`src/rtl/wrapper_serial_paralelo.sv`:
```
// Purpose: SD CMD-line serial-to-parallel receiver; captures a 48-bit response MSB first, checks CRC7/end bit, flags NCR timeout.
// Latency: complete/parallel valid the cycle after the edge that samples the last frame bit (or the TIMEOUT-th idle sample).
// Backpressure: none on the line; results are held in DONE until enable drops, and enable must go low then high to capture again.
//
// Ports:
//   sd_clock    - receive clock, all sampling on the rising edge
//   reset       - asynchronous active-high reset
//   enable      - level request: high = receive one response, low = abort / return to idle
//   serial      - CMD line from the card (idles high)
//   parallel    - last completed frame, bit n-1 = first bit received
//   complete    - a frame or timeout result is being held
//   timeout_err - no start bit seen within TIMEOUT cycles
//   crc_err     - CRC7 over frame bits [n-1:8] differs from bits [7:1]
//   end_err     - frame bit 0 (end bit) is not 1
module wrapper_serial_paralelo #(
   parameter int n       = 48,
   parameter int TIMEOUT = 64
) (
   input  logic         sd_clock,
   input  logic         reset,
   input  logic         enable,
   input  logic         serial,
   output logic [n-1:0] parallel,
   output logic         complete,
   output logic         timeout_err,
   output logic         crc_err,
   output logic         end_err
);

   localparam int CW = $clog2(n + 1);
   localparam int TW = $clog2(TIMEOUT + 1);

   // Index (in receive order) of the last bit of the frame and of the last
   // bit covered by the CRC (everything above the 7 CRC bits and end bit).
   localparam logic [CW-1:0] LAST_BIT     = CW'(n - 1);
   localparam logic [CW-1:0] CRC_LAST_BIT = CW'(n - 9);
   localparam logic [TW-1:0] TMO_LIMIT    = TW'(TIMEOUT);

   typedef enum logic [1:0] {
      IDLE       = 2'd0,
      WAIT_START = 2'd1,
      RECEIVE    = 2'd2,
      DONE       = 2'd3
   } state_t;

   state_t        state_q,       state_d;
   logic [n-1:0]  shift_q,       shift_d;
   logic [CW-1:0] bit_cnt_q,     bit_cnt_d;
   logic [TW-1:0] tmo_cnt_q,     tmo_cnt_d;
   logic [6:0]    crc_q,         crc_d;
   logic [n-1:0]  parallel_q,    parallel_d;
   logic          complete_q,    complete_d;
   logic          timeout_err_q, timeout_err_d;
   logic          crc_err_q,     crc_err_d;
   logic          end_err_q,     end_err_d;

   // Shift value including the bit being sampled this cycle.
   logic [n-1:0]  frame;

   // One serial step of the CRC7 LFSR, generator x^7 + x^3 + 1.
   function automatic logic [6:0] crc7_step(input logic [6:0] crc, input logic din);
      logic fb;
      fb = crc[6] ^ din;
      return {crc[5:3], crc[2] ^ fb, crc[1:0], fb};
   endfunction

   always_comb begin
      state_d       = state_q;
      shift_d       = shift_q;
      bit_cnt_d     = bit_cnt_q;
      tmo_cnt_d     = tmo_cnt_q;
      crc_d         = crc_q;
      parallel_d    = parallel_q;
      complete_d    = complete_q;
      timeout_err_d = timeout_err_q;
      crc_err_d     = crc_err_q;
      end_err_d     = end_err_q;
      frame         = {shift_q[n-2:0], serial};

      case (state_q)
         IDLE: begin
            if (enable) begin
               tmo_cnt_d = '0;
               crc_d     = '0;
               state_d   = WAIT_START;
            end
         end

         WAIT_START: begin
            if (!enable) begin
               state_d = IDLE;
            end else if (!serial) begin
               // Start bit: it is a 0, so it can be skipped by the CRC.
               shift_d   = {shift_q[n-2:0], 1'b0};
               bit_cnt_d = CW'(1);
               state_d   = RECEIVE;
            end else begin
               tmo_cnt_d = tmo_cnt_q + 1'b1;
               if (tmo_cnt_d == TMO_LIMIT) begin
                  state_d       = DONE;
                  complete_d    = 1'b1;
                  timeout_err_d = 1'b1;
                  crc_err_d     = 1'b0;
                  end_err_d     = 1'b0;
               end
            end
         end

         RECEIVE: begin
            if (!enable) begin
               state_d = IDLE;
            end else begin
               shift_d   = frame;
               bit_cnt_d = bit_cnt_q + 1'b1;
               if (bit_cnt_q <= CRC_LAST_BIT) begin
                  crc_d = crc7_step(crc_q, serial);
               end
               // The CRC is already final here since its last bit came earlier.
               if (bit_cnt_q == LAST_BIT) begin
                  state_d       = DONE;
                  parallel_d    = frame;
                  complete_d    = 1'b1;
                  timeout_err_d = 1'b0;
                  crc_err_d     = (crc_q != frame[7:1]);
                  end_err_d     = ~frame[0];
               end
            end
         end

         DONE: begin
            if (!enable) begin
               state_d       = IDLE;
               complete_d    = 1'b0;
               timeout_err_d = 1'b0;
               crc_err_d     = 1'b0;
               end_err_d     = 1'b0;
            end
         end

         default: begin
            state_d = IDLE;
         end
      endcase
   end

   always_ff @(posedge sd_clock or posedge reset) begin
      if (reset) begin
         state_q       <= IDLE;
         shift_q       <= '0;
         bit_cnt_q     <= '0;
         tmo_cnt_q     <= '0;
         crc_q         <= '0;
         parallel_q    <= '0;
         complete_q    <= 1'b0;
         timeout_err_q <= 1'b0;
         crc_err_q     <= 1'b0;
         end_err_q     <= 1'b0;
      end else begin
         state_q       <= state_d;
         shift_q       <= shift_d;
         bit_cnt_q     <= bit_cnt_d;
         tmo_cnt_q     <= tmo_cnt_d;
         crc_q         <= crc_d;
         parallel_q    <= parallel_d;
         complete_q    <= complete_d;
         timeout_err_q <= timeout_err_d;
         crc_err_q     <= crc_err_d;
         end_err_q     <= end_err_d;
      end
   end

   assign parallel    = parallel_q;
   assign complete    = complete_q;
   assign timeout_err = timeout_err_q;
   assign crc_err     = crc_err_q;
   assign end_err     = end_err_q;

endmodule
```
`config.mk`:
```
export PLATFORM = ihp-sg13g2
export DESIGN_NAME = wrapper_serial_paralelo
export DESIGN_NICKNAME = d
export VERILOG_FILES = /design/src/rtl/wrapper_serial_paralelo.sv
export SDC_FILE = /design/constraint.sdc
export NUM_CORES = 1
export LEC_CHECK = 0
export BUFFER_PORTS_ARGS = -buffer_cell sg13g2_buf_2
export CAP_MARGIN = 20
export CORE_UTILIZATION = 40
export CTS_BUF_LIST = sg13g2_buf_8
export CTS_CLUSTER_DIAMETER = 200
export CTS_CLUSTER_SIZE = 8
export DETAILED_ROUTE_END_ITERATION = 6
export MAX_ROUTING_LAYER = Metal4
export SLEW_MARGIN = 20
export SYNTH_ARGS = -nofsm -noshare
export SYNTH_HDL_FRONTEND = slang
export SYNTH_SLANG_ARGS = --single-unit
```
`constraint.sdc`:
```
create_clock -name sd_clock -period 2.6 [get_ports sd_clock]
set_input_delay 0 -clock sd_clock [delete_from_list [all_inputs] [get_ports sd_clock]]
set_output_delay 0 -clock sd_clock [all_outputs]
set_load 0.05 [all_outputs]
```
==> metrics.csv, run 1 <==
stage,metric,value,unit
finish,n_diodes,0,
floorplan,chip height,185,µm
power_and_ir_drop,leakage,0.783,µW
synth,Post-Syn Area,8950,µm²
clock_network,htree depth,5,
detailed_routing,Via Count,2925,
global_routing,first-pass GRT wire length,22.0,mm
finish,"most common cell after layout, fill and taps aside",dfrbpq_1,
floorplan,core box area,22000,µm²
floorplan,die width,185,µm
clock_network,Num CTS Buffers,49,
timing,RSZ-0062 raised after global routing,no,
timing,Slew headroom,0.807,
critical_path,CP Max Fanout,8,
finish,final core utilization,0.490,
timing,post-route clock period utilization,0.723,
power_and_ir_drop,pwr dens,459,nW/µm²
clock_network,CTS max path bufs,3,
power_and_ir_drop,Max rail drop VDD,5.71,mV
global_routing,initial antenna violation count,0,
floorplan,Starting Density,0.407,
synth,Mapped Nets,359,
outcome,failing checks,max-fanout violations,
min_path,worst min-delay path class,in2async,
timing,setup violators final,0,
critical_path,CP max stage cell,nand4_1,
critical_path,Arrival @ worst endpoint,2060,ps
timing,actual slew at the worst max-slew pin,485,ps
timing,setup tns final,0,ps
synth,synthesis-stage register bit count,121,
critical_path,CP required,2780,ps
floorplan,Ports,56,
clock_network,CTS tree,done,
synth,Most used DFF post-synth,dfrbpq_1,
synth,Yosys cell types,26,
synth,Yosys warnings,1,
place,routability cong.,0.587,
place,Port Buffer Count,55,
place,post-DP HPWL,9.48,mm
critical_path,slowest cell delay on critical path,480,ps
floorplan,n_taps,0,
outcome,status,finished with violations,
timing,Period minus WS final,1880,ps
finish,Filler cells,1180,
clock_network,Worst-Skew Late Latency,300,ps
detailed_routing,final antenna-violating net count,0,
synth,Mapped Cells,355,
detailed_routing,Routed WL,13.6,mm
critical_path,crit path cell chain,buf_1 > nor2b_1 > nand4_1 > buf_1 > buf_1 > mux2_1,
power_and_ir_drop,"Power, Total",4950,µW
clock_network,clock root cell,buf_8,
finish,most frequent cells in the layout,"121 x dfrbpq_1, 97 x mux2_1, 55 x buf_2, 49 x buf_8, 36 x buf_1",
place,# placed instances,431,
critical_path,Reg2Reg Depth,6,
global_routing,Total GRT Usage,0.0785,
finish,Nets,488,
global_routing,vias in the first global route,3338,
clock_network,CTS sink count,121,
global_routing,gr ovfl total,0,
floorplan,die area,34100,µm²
critical_path,Reg-to-Reg End,parallel[19],
timing,max-fanout violation count,1,
clock_network,postcts setup bufs,0,
finish,Syn-to-layout area delta,20.5,%
timing,final hold vios,0,
clock_network,"Reg clk slew, reported paths",20,ps
synth,register area share after synthesis,0.662,
critical_path,critical path class,reg2reg,
floorplan,num rows,39,
detailed_routing,DR pass1 iterations,4,
detailed_routing,# DRC,0,
global_routing,pin count of the biggest net entering global routing,17,
critical_path,startpoint types,flop,
detailed_routing,drt via density,5.98,
critical_path,FF-to-FF setup slack,720,ps
detailed_routing,initial drt markers,159,
critical_path,worst flop-to-flop path startpoint,state_q[1],
synth,synthesized area per cell,25.2,µm²
run,Max Cap Violations,0,
critical_path,CP Capture Type,flop,
timing,Setup Skew,7.49,ps
timing,fmax,532,MHz
finish,Final Non-Filler Cells,489,
timing,Pins Over Slew Limit,0,
detailed_routing,DR WL/cell,27.9,µm
critical_path,most used cell along the critical path,buf_1,
finish,layout cell share with drive strength beyond 1,0.213,
==> synth_stat cells (2+ instances only) <==
cell type	n	area [µm²]
buf_1	3	21.8
a22oi_1	7	75.9
inv_1	13	70.8
mux2_1	97	1760
xor2_1	7	102
and2_1	5	45.4
nand2_1	17	123
buf_2	10	90.7
nand3_1	5	45.4
xnor2_1	7	102
nor2_1	21	152
nand4_1	3	32.7
dfrbpq_1	121	5930
nor4_1	2	21.8
nand2b_1	5	45.4
nor2b_1	3	27.2
o21ai_1	16	145
a21oi_1	5	45.4
==> worst max-delay path, delay by kind of cell, from the launching register on <==
kind | cells | cell delay [ps]
flops | 1 | 210
buf+inv | 3 | 660
simple gates | 2 | 720
mux | 1 | 170
==> layer usage <==
| metal | share of wire | track usage | routed length (µm) | vias up |
|---|---|---|---|---|
| Metal1 | - | - | - | 1604 |
| Metal3 | 0.46 | 0.0941 | 6240 | 14 |
| Metal4 | 0.0042 | 0 | 57 | 0 |
| Metal5 | 0 | - | 0 | - |
| Metal2 | 0.54 | 0.137 | 7340 | 1307 |
==> metrics by stage <==
| stage | worst slack [ps] | hold slack (ps) | area [µm²] |
|---|---|---|---|
| final | 720 | 191 | 10800 |
| after global routing | 490 | 207 | 10800 |
| after CTS | 682 | 191 | 10800 |
| after detailed placement | 704 | 272 | 9560 |
| after global placement | 782 | 283 | 9560 |
| after floorplan | 320 | 120 | 8950 |
==> report_power, final <==
group          total, µW  internal (µW)  switching [µW]
Combinational        220            105             115
Clock               2010           1380             624
Sequential          2720           2650            64.3
Total               4950           4140             803
==> state kept, by name, summed over array words and instances, names as in the netlist <==
| name | cells |
|---|---|
| parallel | 48 |
| shift_q | 47 |
| crc_q | 7 |
| tmo_cnt_q | 7 |
| bit_cnt_q | 6 |
| state_q | 2 |
| complete | 1 |
| crc_err | 1 |
| end_err | 1 |
| timeout_err | 1 |
==> how the worst max path moves through the flow <==
stage                     startpoint            to  depth (start not counted)
final                     state_q[1]  parallel[19]                          6
after global routing      state_q[1]  parallel[19]                          6
after CTS                 state_q[1]  parallel[19]                          6
after floorplan                reset  bit_cnt_q[0]                          1
after detailed placement  state_q[1]  parallel[19]                          6
after global placement    state_q[1]  parallel[29]                          6
==> area by class of cell <==
type	instances	area, µm²	share of cell area
flip-flops and latches	121	5930	0.550
multi-input cells	206	2800	0.260
clock buffers	49	1160	0.107
repair buffers	93	793	0.0735
inverters	13	70.8	0.00656
clock inverters	7	38.1	0.00353
==> cell families (layout without fill, tap and decap cells) <==
kind of cell    count (synthesis)  after routing  synth area share
buf+inv                        28            162            0.0247
compound gates                 30             30            0.0328
xor+xnor                       14             14            0.0227
simple gates                   65             65            0.0608
flops                         121            121             0.662
mux                            97             97             0.197
==> repair_timing <==
item,CTS,global route
hold endpoints to repair,5,0
gates resized for setup,0,0
hold buffers,2,0
(Power assumes the default switching activity.)
==> run 2: changes to the inputs <==
==> constraint.sdc (replaced) <==
create_clock -name sd_clock -period 1.9 [get_ports sd_clock]
set_input_delay 0 -clock sd_clock [delete_from_list [all_inputs] [get_ports sd_clock]]
set_output_delay 0 -clock sd_clock [all_outputs]
set_load 0.05 [all_outputs]
==> metrics.csv, run 2 (synthesis results as in run 1) <==
stage,metric,value,unit,change
timing,fin worst setup slack,362,ps,-359 ps
place,Port Buffer Count,55,,unchanged
clock_network,htree depth,5,,unchanged
place,placed cell area,9600,µm²,+0.40%
timing,setup tns final,0,ps,unchanged
critical_path,CP max stage cell,nand4_1,,
timing,actual slew at the worst max-slew pin,333,ps,-152 ps
critical_path,startpoint types,flop,,
detailed_routing,Via Count,2989,,+2.2%
place,post-DP HPWL,9.60,mm,+1.3%
critical_path,critical path class,reg2reg,,
floorplan,core box area,22000,µm²,unchanged
outcome,failing checks,max-fanout violations,,
floorplan,die width,185,µm,unchanged
timing,Slew headroom,0.867,,+0.0607
clock_network,"Reg clk slew, reported paths",20,ps,about the same
clock_network,Worst-Skew Late Latency,290,ps,about the same
place,dpl ws,365,ps,-339 ps
timing,RSZ-0062 raised after global routing,no,,
clock_network,clock root cell,buf_8,,
power_and_ir_drop,leakage,0.782,µW,about the same
floorplan,chip height,185,µm,unchanged
outcome,status,finished with violations,,
timing,final hold vios,0,,unchanged
critical_path,CP Max Fanout,8,,unchanged
floorplan,n_taps,0,,unchanged
power_and_ir_drop,Max rail drop VDD,4.19,mV,-27%
timing,setup violators final,0,,unchanged
detailed_routing,# DRC,0,,unchanged
finish,layout cell share with drive strength beyond 1,0.232,,+0.0190
power_and_ir_drop,pwr dens,624,nW/µm²,+36%
detailed_routing,final antenna-violating net count,0,,unchanged
timing,post-route clock period utilization,0.810,,+0.0867
timing,Pins Over Slew Limit,0,,unchanged
detailed_routing,DR WL/cell,27.2,µm,-2.4%
finish,cell area after layout,10800,µm²,+0.50%
clock_network,CTS sink count,121,,unchanged
global_routing,gr ovfl total,0,,unchanged
clock_network,CTS tree,done,,
global_routing,pin count of the biggest net entering global routing,17,,unchanged
run,Max Cap Violations,0,,unchanged
floorplan,num rows,39,,unchanged
place,# placed instances,433,,+0.46%
floorplan,Ports,56,,unchanged
critical_path,CP required,2070,ps,-710 ps
critical_path,Top delay family on crit path,simple AND/OR/NAND/NOR gates,,
timing,Setup Skew,6.74,ps,-0.752 ps
clock_network,CTS max path bufs,3,,unchanged
finish,Nets,491,,+0.61%
critical_path,CP bufs+invs,2,,-1
global_routing,first-pass GRT wire length,21.7,mm,-1.3%
global_routing,Total GRT Usage,0.0757,,-0.00281
finish,Filler cells,1183,,+0.25%
finish,Syn-to-layout area delta,21.1,%,
detailed_routing,Routed WL,13.4,mm,-1.8%
timing,fmax,650,MHz,+22%
finish,most frequent cells in the layout,"121 x dfrbpq_1, 97 x mux2_1, 63 x buf_2, 49 x buf_8, 29 x buf_1",,
critical_path,slowest cell delay on critical path,360,ps,-120 ps
finish,Largest register FFs,48,,unchanged
min_path,worst min-delay path class,reg2reg,,
critical_path,Arrival @ worst endpoint,1710,ps,-350 ps
critical_path,crit path cell chain,nor2b_1 > nand4_1 > buf_2 > buf_1 > mux2_1,,
place,routability cong.,0.595,,+1.4%
timing,max-fanout violation count,1,,unchanged
clock_network,Num CTS Buffers,49,,unchanged
timing,Period minus WS final,1540,ps,-341 ps
detailed_routing,drt via density,6.08,,+1.6%
finish,Final Non-Filler Cells,492,,+0.61%
global_routing,vias in the first global route,3362,,+0.72%
finish,"most common cell after layout, fill and taps aside",dfrbpq_1,,
finish,n_diodes,0,,unchanged
clock_network,postcts setup bufs,0,,unchanged
floorplan,Starting Density,0.407,,unchanged
detailed_routing,DR pass1 iterations,4,,unchanged
global_routing,initial antenna violation count,0,,unchanged
critical_path,CP Capture Type,flop,,
floorplan,die area,34100,µm²,unchanged
timing,worst hold slack,312,ps,+121 ps
detailed_routing,initial drt markers,96,,-40%
run 2: layer usage:
metal   GRT usage  vias to the layer above  routed length [µm]
Metal5          -                        -                   0
Metal2      0.133                     1358                7150
Metal3     0.0903                       25                6150
Metal1          -                     1606                   -
Metal4          0                        0                  87
run 2: final cells by class:
cell class / instances / area (µm²) / share of cell area
inverter: 13 / 72.6 / 0.00669
clock buffer: 49 / 1160 / 0.107
multi-input combinational: 206 / 2800 / 0.258
clock inverter: 7 / 38.1 / 0.00351
sequential: 121 / 5930 / 0.547
timing repair buffer: 96 / 846 / 0.0780
run 2: where the power goes:
group | switching (µW) | total (µW) | internal [µW]
combinational | 159 | 306 | 147
clock | 853 | 2740 | 1890
sequential | 86.0 | 3720 | 3630
total | 1100 | 6770 | 5670
run 2: final timing paths:
path	from	to	slack, ps	cells past startpoint
min	parallel[28]	parallel[28]	310	1
max reg2reg	state_q[1]	parallel[30]	360	5
max	state_q[1]	parallel[30]	360	5
max in group asynchronous	reset	tmo_cnt_q[2]	940	6
min reg2reg	parallel[28]	parallel[28]	310	1
min in group asynchronous	reset	parallel[29]	340	3
run 2: stage by stage:
stage,utilization,power [µW]
2_1_floorplan,-,3960
3_3_place_gp,0.436,4040
3_5_place_dp,0.436,4050
4_1_cts,0.493,6810
5_1_grt,0.493,6970
6_report,0.493,6770
run 2: worst reg2reg max path: stages (launching register included):
cell	delay (ps)
dfrbpq_1	220
nor2b_1	250
nand4_1	360
buf_2	220
buf_1	190
mux2_1	170
run 2: what timing repair did:
| action | 4_1_cts | 5_1_grt |
|---|---|---|
| hold buffers | 3 | 0 |
| resized for setup | 0 | 0 |
| endpoints found under the hold margin | 5 | 0 |
==> run 3: changes to the inputs <==
==> constraint.sdc (replaced) <==
create_clock -name sd_clock -period 1.42 [get_ports sd_clock]
set_input_delay 0 -clock sd_clock [delete_from_list [all_inputs] [get_ports sd_clock]]
set_output_delay 0 -clock sd_clock [all_outputs]
set_load 0.05 [all_outputs]
==> metrics.csv, run 3 (synthesis results as in run 1) <==
stage,metric,value,unit,change
timing,fmax,798,MHz,+23%
clock_network,CTS sink count,121,,unchanged
timing,worst hold slack,76.1,ps,-236 ps
power_and_ir_drop,internal power,7590,µW,+34%
detailed_routing,# DRC,0,,unchanged
finish,Filler cells,1195,,+1.0%
detailed_routing,Routed Metal2 length,7.15,mm,unchanged
power_and_ir_drop,pwr dens,833,nW/µm²,+33%
timing,final hold vios,0,,unchanged
finish,layout cell share with drive strength beyond 1,0.230,,-0.00125
timing,max-fanout violation count,1,,unchanged
global_routing,first-pass GRT wire length,22.3,mm,+2.7%
timing,Setup Skew,10.3,ps,+3.58 ps
critical_path,critical path class,reg2reg,,
place,post-DP HPWL,9.69,mm,+0.91%
detailed_routing,DR pass1 iterations,4,,unchanged
clock_network,Num CTS Buffers,49,,unchanged
detailed_routing,Via Count,3056,,+2.2%
floorplan,n_taps,0,,unchanged
finish,n_diodes,0,,unchanged
global_routing,initial antenna violation count,0,,unchanged
critical_path,Top delay family on crit path,buffers and inverters,,
timing,Pins Over Slew Limit,0,,unchanged
floorplan,core box area,22000,µm²,unchanged
finish,"most common cell after layout, fill and taps aside",dfrbpq_1,,
critical_path,startpoint types,flop,,
run,Max Cap Violations,0,,unchanged
timing,actual slew at the worst max-slew pin,322,ps,-10.6 ps
timing,Slew headroom,0.872,,+0.00422
timing,RSZ-0062 raised after global routing,no,,
floorplan,chip height,185,µm,unchanged
finish,footprint of the multi-input gates,2800,µm²,unchanged
global_routing,vias in the first global route,3395,,+0.98%
global_routing,pin count of the biggest net entering global routing,17,,unchanged
min_path,worst min-delay path class,in2reg,,
critical_path,Arrival @ worst endpoint,1420,ps,-290 ps
finish,final core utilization,0.495,,+0.00280
power_and_ir_drop,leakage,0.774,µW,-1.0%
finish,most frequent cells in the layout,"121 x dfrbpq_1, 97 x mux2_1, 59 x buf_2, 49 x buf_8, 37 x buf_1",,
floorplan,die area,34100,µm²,unchanged
place,routability cong.,0.581,,-2.4%
timing,setup tns final,0,ps,unchanged
timing,setup violators final,0,,unchanged
detailed_routing,final antenna-violating net count,0,,unchanged
clock_network,postcts setup bufs,0,,unchanged
power_and_ir_drop,Clock power frac,0.406,,about the same
clock_network,post-cts resize count,0,,unchanged
power_and_ir_drop,sequential power share,0.548,,about the same
detailed_routing,initial drt markers,131,,+36%
clock_network,# hold bufs at CTS,1,,-2
power_and_ir_drop,combinational share of power,0.045,,about the same
critical_path,CP Max Fanout,8,,unchanged
floorplan,Starting Density,0.407,,unchanged
critical_path,CP max stage cell,dfrbpq_1,,
detailed_routing,DR WL Metal3,6.59,mm,+7.2%
finish,Nets,498,,+1.4%
clock_network,"Reg clk slew, reported paths",20,ps,about the same
critical_path,CP Capture Type,flop,,
detailed_routing,drt via density,6.12,,+0.81%
finish,Largest register FFs,48,,unchanged
clock_network,CTS tree,done,,
detailed_routing,Metal4 wire len,63,µm,-28%
critical_path,crit path cell chain,nand2b_1 > o21ai_1 > nand2_1 > buf_2 > buf_2 > mux2_1,,
power_and_ir_drop,switch share,0.164,,+0.00172
clock_network,clock root cell,buf_8,,
power_and_ir_drop,Max rail drop VDD,7.83,mV,+87%
clock_network,htree depth,5,,unchanged
timing,Period minus WS final,1250,ps,-286 ps
finish,Syn-to-layout area delta,21.8,%,
clock_network,CTS max path bufs,3,,unchanged
clock_network,Worst-Skew Late Latency,300,ps,about the same
place,Port Buffer Count,55,,unchanged
global_routing,Total GRT Usage,0.0783,,+0.00256
outcome,status,finished with violations,,
detailed_routing,DR WL/cell,27.7,µm,+1.7%
outcome,failing checks,max-fanout violations,,
critical_path,CP bufs+invs,2,,unchanged
detailed_routing,Routed WL,13.8,mm,+3.1%
critical_path,CP required,1590,ps,-480 ps
critical_path,FF-to-FF setup slack,170,ps,-190 ps
floorplan,num rows,39,,unchanged
floorplan,die width,185,µm,unchanged
floorplan,Ports,56,,unchanged
finish,Register Area,5930,µm²,unchanged
critical_path,slowest cell delay on critical path,240,ps,-120 ps
timing,post-route clock period utilization,0.882,,+0.0722
power_and_ir_drop,net switching power,1490,µW,+36%
global_routing,gr ovfl total,0,,unchanged
critical_path,most used cell along the critical path,buf_2,,
run 3: cell count changes in the layout (fill, tap and decap cells not counted), sizes merged:
cell         change
buf              +9
dlygate4sd3      -2
run 3: layout make-up:
class,count,area share
clock buffers,49,0.106
clock inverters,7,0.00349
inverters,13,0.00666
multi-input cells,206,0.257
flip-flops and latches,121,0.544
repair buffers,103,0.0832
run 3: routing by layer:
metal,global-route usage,share of wire
Metal5,-,0
Metal2,0.131,0.52
Metal4,0,0.0046
Metal3,0.0979,0.48
run 3: stage by stage:
step	worst slack, ps	total power, µW	cells	instance area, µm²
2_1_floorplan	151	5300	355	8950
3_3_place_gp	146	5410	442	9690
3_5_place_dp	175	5430	442	9690
4_1_cts	149	9120	499	10900
5_1_grt	62.6	9360	499	10900
6_report	168	9080	499	10900
run 3: worst reg2reg max path, stage delays in order, from the launching register on:
cell,delay (ps)
dfrbpq_1,240
nand2b_1,160
o21ai_1,150
nand2_1,110
buf_2,170
buf_2,160
mux2_1,150
run 3: power by group through the flow:
stage | registers, µW | clock network [µW] | logic (µW)
6_report | 4980 | 3690 | 412
3_5_place_dp | 5010 | 0 | 412
2_1_floorplan | 5030 | 0 | 270
4_1_cts | 4980 | 3730 | 415
3_3_place_gp | 5010 | 0 | 404
5_1_grt | 4990 | 3910 | 449
run 3: final timing paths:
check                           start            to  cells after the start
max                        state_q[0]   shift_q[15]                      6
min                            enable  tmo_cnt_q[1]                      5
max reg2reg                state_q[0]   shift_q[15]                      6
min reg2reg                   crc_err       crc_err                      2
max in group asynchronous       reset  parallel[32]                      4
min in group asynchronous       reset   shift_q[26]                      3
